==> src/rtl/alif2_ctrl.sv <==
// alif2_ctrl: supervisory controller for a vehicle's on-board computer and drive enable.
//   - shut_off_computer rises one cycle after an overheat sample. After the overheat
//     clears it stays high for HOLD_CYCLES+1 more cycles. A new overheat during that
//     time restarts the hold.
//   - keep_driving and drive_state follow arrived / gas_tank_empty. arrived has priority.
//   - overheat_count counts rising edges of cpu_overheated and stops at its maximum value.
// Optional macro ALIF2_SYNC_EN adds a 2-flop synchronizer on each input. Latency is then 3 cycles.
module alif2_ctrl #(
  parameter int HOLD_CYCLES = 4,
  parameter int CNT_W       = 8
) (
  input  logic             clk,
  input  logic             rst,
  input  logic             cpu_overheated,
  input  logic             arrived,
  input  logic             gas_tank_empty,
  output logic             shut_off_computer,
  output logic             keep_driving,
  output logic [1:0]       drive_state,
  output logic [CNT_W-1:0] overheat_count
);

  // Hold counter is at least one bit wide, so HOLD_CYCLES=0 still gives a legal vector.
  localparam int HW = (HOLD_CYCLES > 0) ? $clog2(HOLD_CYCLES + 1) : 1;
  localparam logic [HW-1:0] HOLD_LD = HW'(HOLD_CYCLES);

  typedef enum logic [1:0] {
    ST_RESET_STOP = 2'd0,
    ST_DRIVING    = 2'd1,
    ST_ARRIVED    = 2'd2,
    ST_NO_GAS     = 2'd3
  } drive_state_t;

  logic w_oh;
  logic w_ar;
  logic w_ge;

`ifdef ALIF2_SYNC_EN
  logic [2:0] r_sync1;
  logic [2:0] r_sync2;

  // Two-flop synchronizer on each input; the logic below sees only the second stage.
  always_ff @(posedge clk or posedge rst) begin
    if (rst) begin
      r_sync1 <= 3'b000;
      r_sync2 <= 3'b000;
    end else begin
      r_sync1 <= {cpu_overheated, arrived, gas_tank_empty};
      r_sync2 <= r_sync1;
    end
  end

  assign {w_oh, w_ar, w_ge} = r_sync2;
`else
  assign w_oh = cpu_overheated;
  assign w_ar = arrived;
  assign w_ge = gas_tank_empty;
`endif

  drive_state_t     r_state;
  drive_state_t     w_state_next;
  logic             r_keep;
  logic             w_keep_next;
  logic             r_shut;
  logic             w_shut_next;
  logic [HW-1:0]    r_hold;
  logic [HW-1:0]    w_hold_next;
  logic             r_prev_oh;
  logic [CNT_W-1:0] r_cnt;
  logic [CNT_W-1:0] w_cnt_next;
  logic             w_rise;

  // State and output registers. Reset clears everything, including a pending hold.
  always_ff @(posedge clk or posedge rst) begin
    if (rst) begin
      r_state   <= ST_RESET_STOP;
      r_keep    <= 1'b0;
      r_shut    <= 1'b0;
      r_hold    <= '0;
      r_prev_oh <= 1'b0;
      r_cnt     <= '0;
    end else begin
      r_state   <= w_state_next;
      r_keep    <= w_keep_next;
      r_shut    <= w_shut_next;
      r_hold    <= w_hold_next;
      r_prev_oh <= w_oh;
      r_cnt     <= w_cnt_next;
    end
  end

  // Next drive state is set every cycle by the inputs. arrived wins over an empty tank.
  always_comb begin
    w_state_next = ST_DRIVING;
    case ({w_ar, w_ge})
      2'b00:   w_state_next = ST_DRIVING;
      2'b01:   w_state_next = ST_NO_GAS;
      2'b10:   w_state_next = ST_ARRIVED;
      2'b11:   w_state_next = ST_ARRIVED;
      default: w_state_next = ST_RESET_STOP;
    endcase
    w_keep_next = (w_state_next == ST_DRIVING);
  end

  // Shut-off hold: overheat reloads the counter. Once the overheat clears, the counter
  // counts down to zero, and the output drops on the cycle it reads zero.
  always_comb begin
    w_shut_next = r_shut;
    w_hold_next = r_hold;
    if (w_oh) begin
      w_shut_next = 1'b1;
      w_hold_next = HOLD_LD;
    end else if (r_shut) begin
      if (r_hold == '0) begin
        w_shut_next = 1'b0;
      end else begin
        w_hold_next = r_hold - HW'(1);
      end
    end else begin
      w_hold_next = r_hold;
    end
  end

  assign w_rise = w_oh & ~r_prev_oh;

  // Saturating counter of overheat rising edges.
  always_comb begin
    w_cnt_next = r_cnt;
    if (w_rise && (r_cnt != {CNT_W{1'b1}})) begin
      w_cnt_next = r_cnt + CNT_W'(1);
    end else begin
      w_cnt_next = r_cnt;
    end
  end

  assign shut_off_computer = r_shut;
  assign keep_driving      = r_keep;
  assign drive_state       = r_state;
  assign overheat_count    = r_cnt;

endmodule

==> config.mk <==
export PLATFORM = asap7
export DESIGN_NAME = alif2_ctrl
export DESIGN_NICKNAME = d
export VERILOG_FILES = /design/src/rtl/alif2_ctrl.sv
export SDC_FILE = /design/constraint.sdc
export NUM_CORES = 1
export LEC_CHECK = 0
export BUFFER_PORTS_ARGS = -buffer_cell BUFx4_ASAP7_75t_R
export CORE_UTILIZATION = 58
export CORNER = BC
export CTS_CLUSTER_SIZE = 12
export DETAILED_ROUTE_END_ITERATION = 12
export PLACE_DENSITY = 0.84
export REMOVE_ABC_BUFFERS = 1
export SYNTH_ARGS = -nofsm -noshare
export SYNTH_HDL_FRONTEND = slang
export SYNTH_SLANG_ARGS = --single-unit
==> constraint.sdc <==
# times in ps, capacitances in fF
create_clock -name clk -period 240 [get_ports clk]
set_input_delay 0 -clock clk [delete_from_list [all_inputs] [get_ports clk]]
set_output_delay 0 -clock clk [all_outputs]
set_load 5 [all_outputs]
### Word level (Yosys, flattened, before mapping)

Cells that the tools add are included.

| word-level totals | value |
|---|---|
| flip-flop bits (word level) | 16 |
| input port bits | 5 |
| output and inout bits | 12 |
| logic and storage cells | 29 |

| operators by class | value |
|---|---|
| add/sub/neg operators | 2 |
| equality and inequality tests | 6 |
| multiplexer cells | 7 |
| bitwise gates (word level) | 2 |
| reductions and logical operators | 6 |

Operators by type and width:

| kind | count |
|---|---|
| 2-to-1 mux 3 bit | 3 |
| adder 8 x 1 -> 8 bit, second input constant | 1 |
| inequality test 8 bit, second input constant | 1 |
| one-hot mux 2 bit (3 select lines) | 1 |
| equality test 2 x 1 -> 1 bit, second input constant | 2 |
| equality test 2 bit, second input constant | 2 |
| zero test 3 bit | 1 |
| 2-to-1 mux 1 bit | 3 |
| subtractor 3 x 1 -> 3 bit, second input constant | 1 |
| zero test 2 bit | 1 |
| inequality test 2 bit, second input constant | 1 |
| AND reduction 2 bit | 1 |
| nonzero test 2 bit | 1 |
| OR reduction 2 bit | 1 |
| AND 1 bit | 1 |
| logical AND 1 bit | 1 |
| NOT 1 bit | 1 |

### Logic depth before layout (Yosys ltp)

Gate-level depths: netlist of run 1.

| logic depth | value |
|---|---|
| depth in word-level cells | 4 |
| depth in mapped cells | 4 |
| depth with buffers taken out | 3 |

### Worst setup path before layout of run 1

No wires, ideal clock.

| timing path | value |
|---|---|
| path type | reg-to-reg |
| start | reg r_cnt[0] (netlist: overheat_count[0]) |
| end | reg r_cnt[6] (netlist: overheat_count[6]) |
| library setup time | 5.3 ps |
| data arrival time | 145.8 ps |
| required time | 234.7 ps |
| slack | 88.9 ps |
| cell stages (with the launch flop) | 5 |
| path buffers | 1 |
| period minus slack after synthesis | 151.1 ps |
| path through | DFFASRHQNx1 > OR4x1 > BUFx6f > OR5x1 > OA21x2 |

| between the ends | value |
|---|---|
| word-level cells in the longest chain between the ends | 2 |
| elaborated cells on any way between the ends | 3 |
| those cells by class | add/sub: 1; eq/ne: 1; reduce/logical: 1 |

RTL lines:

| element | line | text |
|---|---|---|
| start: declaration | 69 | `logic [CNT_W-1:0] r_cnt;` |
| start signal: assignment | 88 | `r_cnt <= w_cnt_next;` |
| branches (longest 2 deep; another with adder 8 x 1 -> 8 bit) | n/a |  |

Several ways; the timed one is not identified.
A chain may end at the register's enable or synchronous reset.

### Worst setup path in the final report of run 1

| timing path | value |
|---|---|
| start | reg r_cnt[0] (netlist: overheat_count[0]) |
| end | reg r_cnt[3] (netlist: overheat_count[3]) |

The elaborated chain is that of the path after synthesis.

==> impl_metrics.yaml, run 1 <==
layout:
  synthToLayoutAreaGrowth_pct: 34.06
  fillers: 84
  multiInputGateArea_sq_um: 4.170
  drive_above_1_share: 0.3866
  nNetsFinal: 126
  ff_latch_area_sq_um: 6.065
  n_antenna_cell: 0
global_routing:
  grt_pass1_wl_um: 307
  grt_usage: 0.05720
  grt_start_max_net_pins: 17
  grt-ovfl-total: 0
  grt_pass1_vias: 731
sta:
  worst_hold_slack_ps: 5.287
  slew_headroom: 0.7000
  layout_setup_ws_ps: 73.75
  rsz0062_at_grt: "no"
  fin_crit_ps: 166.2
  clock_skew_ps: 2.312
  hold_viol_final: 0
  tightest_slew_ps: 96.01
  fmax_ghz: 6.015
  setup_viol: 0
  tns_ps: 0
  period_share: 0.6927
  finalMaxSlewViolations: 0
yosys:
  avgSynthCellArea_sq_um: 0.1454
  synth_cell_types: 22
  ys_seq_elements: 16
  synthTopCellsByArea: "DFFASRHQNx1 (53%), OA21x2 (8.1%), INVx1 (7.3%)"
  yosysTopAreaCell: "DFFASRHQNx1"
  seq_area_frac_synth: 0.5347
  ys_warn_count: 1
  synthArstFlopShare: 1.000
  synth_top_area_share: 0.5347
  netlist_area_sq_um: 11.34
  ys.flop_type: "DFFASRHQNx1"
  synthCells: 78
clock_tree:
  cts_tree: "done"
  clk_latency_ps: 31
  clk_pin_slew_ps: 19
  cts-buffers-inserted: 3
  postCtsSetupRepairBufs: 0
  cts-htree-levels: 1
  cts_buffer_depth: 2
  cts.sinks: 16
  root_buffer: "BUFx2"
setup_path:
  worstPathCellList: "OR4x1 > OR2x4 > AOI22x1"
  cp-endpoint: "overheat_count[3]"
  critical_path.slowest_cell: "DFFASRHQNx1"
  timing.rr.start: "overheat_count[0]"
  cp-start-kind: "register"
  cp_max_fo: 8
  r2r.worst_path.cells: 3
  endpoint_kind: "register"
  rrSetupSlack_ps: 74
  timing.critical_path.from: "overheat_count[0]"
  path_class: "register to register"
  critical_path_arrival_ps: 186
  critPathRequiredTime_ps: 259
  timing.rr.end: "overheat_count[3]"
  critPathMaxStageDelay_ps: 59
die:
  die_h_um: 6.422
  die_area_sq_um: 41.24
  core_area_sq_um: 18.90
  rows: 16
  boundaryPins: 17
  initial_utilization: 0.6003
  die_x_um: 6.422
outcome:
  status: "complete, no violations"
place:
  port_buffers: 16
  dp_slack_ps: 74.14
  place.gp.congestion: 0.5089
  dp_hpwl_um: 131.1
power_and_ir_drop:
  leakage_uw: 0.007275
  total_power_uw: 430.7
  irDropWorstVdd_mv: 9.961
  powerDensity_nw_per_um2: 28330
detailed_routing:
  m2Wirelength_um: 60
  wl_m4_um: 24
  wl_m3_um: 85
  vias_per_cell: 5.344
  drt_iter0_drc: 21
  vias: 807
  dr.pass1.iters: 2
  antenna_left: 0
  wl_per_cell_um: 1.159
  drt_wl_total_um: 175
  drc: 0
flow_run:
  maxCapViolations: 0
worst_hold_path:
  holdCritPathClass: "primary input to async pin"
[power breakdown]
group          internal, uW  switching (uW)  leakage [uW]
Clock                  17.0            28.3      0.000130
Sequential              137            38.7       0.00189
Combinational           105             105       0.00525
Total                   259             172       0.00728
[through the flow]
step                cell area, sq um  utilization  cells
detailed placement             14.33       0.7585    139
floorplan                      11.77            -     91
finish                         15.21       0.8048    151
CTS                            15.21       0.8048    151
global placement               14.33       0.7585    139
global route                   15.21       0.8048    151
[cells by family after synthesis]
kind of cell / synth area share
buffers and inverters: 0.09383
other: 0.003856
DFF: 0.5347
and+or+nand+nor: 0.2069
AOI/OAI and AO/OA: 0.1607
[synth_stat cells, types with 2 or more instances]
cell type	instances
OR4x1	2
AND2x2	2
NOR2x1	3
NAND2x1	2
INVx1	19
OR5x1	2
OR3x1	2
DFFASRHQNx1	16
OA21x2	9
NOR3x1	2
OR2x2	3
AO21x1	2
OAI21x1	3
OR2x4	3
[area by class of cell]
cell class	instances	share of cell area
inverters	19	0.05465
repair buffers	25	0.1505
multi-input cells	40	0.2742
tie cells	16	0.04602
clock buffers	3	0.01438
well taps	32	0.06136
flip-flops and latches	16	0.3989
[worst min path at each step]
| stage | startpoint | endpoint | slack [ps] |
|---|---|---|---|
| floorplan | cpu_overheated | r_prev_oh | -10 |
| global placement | cpu_overheated | r_prev_oh | 8 |
| detailed placement | cpu_overheated | r_prev_oh | 8 |
| CTS | rst | overheat_count[6] | 5 |
| global route | rst | overheat_count[3] | 6 |
| finish | rst | drive_state[0] | 5 |
[cell usage in the layout (no fill, tap or decap), types with 2 or more instances in the layout]
master        n
DFFASRHQNx1  16
OR4x1         2
OR2x4         3
OAI21x1       3
INVx1        19
OR2x2         3
NAND2x1       2
BUFx4        16
NOR2x1        3
TIEHIx1      16
AO21x1        2
BUFx2        12
OR5x1         2
OA21x2        9
NOR3x1        2
AND2x2        2
OR3x1         2
[registers in the layout, indices dropped and copies added (netlist names)]
register           cells
drive_state            2
keep_driving           1
overheat_count         8
r_hold                 3
r_prev_oh              1
shut_off_computer      1
[worst max-delay path: cells and delay by family, from the launching register on]
family	cells	cell delay (ps)
AO/OA/AOI/OAI	1	10
flip-flops	1	59
AND/OR/NAND/NOR	2	85
[per-layer routing]
layer | share of wire | GRT usage
M2 | 0.34 | 0.1249
M3 | 0.49 | 0.1080
M4 | 0.14 | 0.03131
M5 | 0.029 | 0.01863
M6 | 0 | 0
M7 | 0 | 0
[repair_timing]
action                    4_1_cts  5_1_grt
hold buffers                    9        0
gates resized for setup         0        0
hold endpoints to repair       24        0
No activity file was read; power rests on OpenSTA's default activity.
==> run 2: changes to the inputs <==
--- a/config.mk
+++ b/config.mk
@@ -5,12 +5,13 @@
 export SDC_FILE = /design/constraint.sdc
 export NUM_CORES = 1
 export LEC_CHECK = 0
+export ABC_AREA = 1
 export BUFFER_PORTS_ARGS = -buffer_cell BUFx4_ASAP7_75t_R
-export CORE_UTILIZATION = 58
+export CORE_UTILIZATION = 54
 export CORNER = BC
 export CTS_CLUSTER_SIZE = 12
 export DETAILED_ROUTE_END_ITERATION = 12
-export PLACE_DENSITY = 0.84
+export PLACE_DENSITY = 0.78
 export REMOVE_ABC_BUFFERS = 1
 export SYNTH_ARGS = -nofsm -noshare
 export SYNTH_HDL_FRONTEND = slang
==> constraint.sdc (replaced) <==
# times in ps, capacitances in fF
create_clock -name clk -period 155 [get_ports clk]
set_input_delay 0 -clock clk [delete_from_list [all_inputs] [get_ports clk]]
set_output_delay 0 -clock clk [all_outputs]
set_load 5 [all_outputs]
==> run 2 against run 1 <==
Effect of this change: power rose by 69%; setup slack worse by 66 ps; sequential cell count did not move; combinational power grew 90%; routed wire length increased by 14%; register-to-register slack got worse by 66 ps; die area rose by 12%; synthesized area grew 9.8%; cell count increased by 11%; critical endpoint unchanged; largest cell class unchanged.
==> impl_metrics.yaml, run 2 <==
outcome:
  status: "complete, no violations"
yosys:
  ys.flop_type: "DFFASRHQNx1"
  synthArstFlopShare: 1.000
  synthTopCellsByArea: "DFFASRHQNx1 (49%), INVx1 (7.7%), NAND2x1 (7.7%)"
  ys_seq_elements: 16
  avgSynthCellArea_sq_um: 0.1431
  synth_commonest_cells: "INVx1 (22), DFFASRHQNx1 (16), NAND2x1 (11), NOR2x1 (9), OAI21x1 (5)"
  ys_warn_count: 1
  synth_cell_types: 19
  synth_most_common_cell: "INVx1"
  yosysTopAreaCell: "DFFASRHQNx1"
  synth_top_area_share: 0.4871
  synthCells: 87
  netlist_area_sq_um: 12.45
  seq_area_frac_synth: 0.4871
sta:
  finalMaxSlewViolations: 0
  period_share: 0.9483
  worst_hold_slack_ps: 2.722
  fin_crit_ps: 147.0
  fmax_ghz: 6.803
  hold_viol_final: 0
  tns_ps: 0
  rsz0062_at_grt: "no"
  clock_skew_ps: 2.227
  slew_headroom: 0.7007
  tightest_slew_ps: 95.78
  setup_viol: 0
clock_tree:
  cts_buffer_depth: 2
  clk_latency_ps: 32
  root_buffer: "BUFx2"
  cts_tree: "done"
  clk_pin_slew_ps: 19
  cts-htree-levels: 1
  cts.sinks: 16
  cts-buffers-inserted: 3
global_routing:
  grt_pass1_vias: 864
  grt-ovfl-total: 0
  grt_busiest_layer: "M3"
  grt_usage: 0.06273
  grt_start_max_net_pins: 17
  gr-usage-m4: 0.02479
  grt_pass1_wl_um: 351
  m3_usage: 0.1447
  m2_usage: 0.1100
power_and_ir_drop:
  total_power_uw: 727.4
  irDropWorstVdd_mv: 21.84
  leakage_uw: 0.008158
  powerDensity_nw_per_um2: 43120
place:
  port_buffers: 16
  place_area_sq_um: 15.99
  place.gp.congestion: 0.5121
  dp_hpwl_um: 148.9
detailed_routing:
  drt_wl_total_um: 200
  antenna_left: 0
  dr.pass1.iters: 2
  drt_iter0_drc: 10
  vias: 818
  drc: 0
  wl_per_cell_um: 1.198
  vias_per_cell: 4.898
setup_path:
  critPathRequiredTime_ps: 176
  cp-start-kind: "register"
  r2r.worst_path.cells: 5
  cp_max_fo: 6
  path_class: "register to register"
  endpoint_kind: "register"
  timing.rr.start: "overheat_count[0]"
  critical_path_arrival_ps: 168
  timing.critical_path.from: "overheat_count[0]"
layout:
  post-route-cell-area_sq_um: 16.87
  drive_above_1_share: 0.3233
  fillers: 112
  final_common_cell: "INVx1"
  largest_register_ffs: 8
  multiInputGateArea_sq_um: 5.380
  layout_common_cells: "INVx1 (22), DFFASRHQNx1 (16), TIEHIx1 (16), BUFx4 (16), BUFx2 (12)"
  n_antenna_cell: 0
  utilization: 0.7734
  nNetsFinal: 140
  synthToLayoutAreaGrowth_pct: 35.48
  ff_latch_area_sq_um: 6.065
die:
  die_x_um: 6.801
  boundaryPins: 17
  die_area_sq_um: 46.25
  core_area_sq_um: 21.81
  die_h_um: 6.801
  initial_utilization: 0.5708
  rows: 17
worst_hold_path:
  hold_start: "arrived"
  holdCritPathClass: "primary input to register"
  hold-path-cell-count: 4
flow_run:
  maxCapViolations: 0
-- run 2: cells by family (layout without fill, tap and decap cells) --
logic type	after synthesis	after routing	synth area share
and+or+nand+nor	33	33	0.2787
buffers and inverters	22	53	0.07728
DFF	16	16	0.4871
AOI/OAI and AO/OA	13	13	0.1276
xor gates and xnor gates	2	2	0.02576
other	1	16	0.003513
-- run 2: final cells by class --
cell class	instances	share of cell area
Clock buffer	3	0.01296
Sequential cell	16	0.3595
Tap cell	34	0.05877
Inverter	22	0.05704
Multi-Input combinational cell	48	0.3189
Tie cell	16	0.04149
Timing Repair Buffer	28	0.1513
-- run 2: worst max-delay path, stage by stage (launching register included) --
cell and delay, ps:
DFFASRHQNx1 50, NOR2x2 22, NAND2x2 22, NOR2x2 14, NAND2x1 12, AND2x4 14
-- run 2: worst paths after layout --
check | to | slack [ps]
setup / recovery | overheat_count[3] | 8
hold / removal | keep_driving | 3
setup reg to reg | overheat_count[3] | 8
hold reg to reg | r_hold[2] | 51
max in group asynchronous | overheat_count[0] | 133
min in group asynchronous | overheat_count[4] | 5
-- run 2: timing repair --
action,in CTS,in global routing
hold endpoints to repair,24,0
setup buffers,0,0
hold buffers,9,0
endpoints found under the setup margin,0,0
gates resized for setup,0,0
-- run 2: power breakdown --
part	total (uW)	switching, uW	leakage (uW)	internal [uW]
Sequential	256	44.9	0.00188	211
Combinational	399	227	0.00615	172
Clock	72.5	46.0	0.000130	26.4
Total	727	318	0.00816	409
-- run 2: layer usage --
layer  vias up  wire [um]  share of wire
M4          14         15          0.075
M2         435         62           0.31
M5           0          8          0.040
M7           -          0              0
M3          35        114           0.57
M6           0          0              0
M1         334          -              -
-- run 2: through the flow --
step | cells | worst slack [ps]
2_1_floorplan | 102 | 10.09
3_3_place_gp | 155 | 11.93
3_5_place_dp | 155 | 10.00
4_1_cts | 167 | 7.974
5_1_grt | 167 | 2.710
6_report | 167 | 8.010
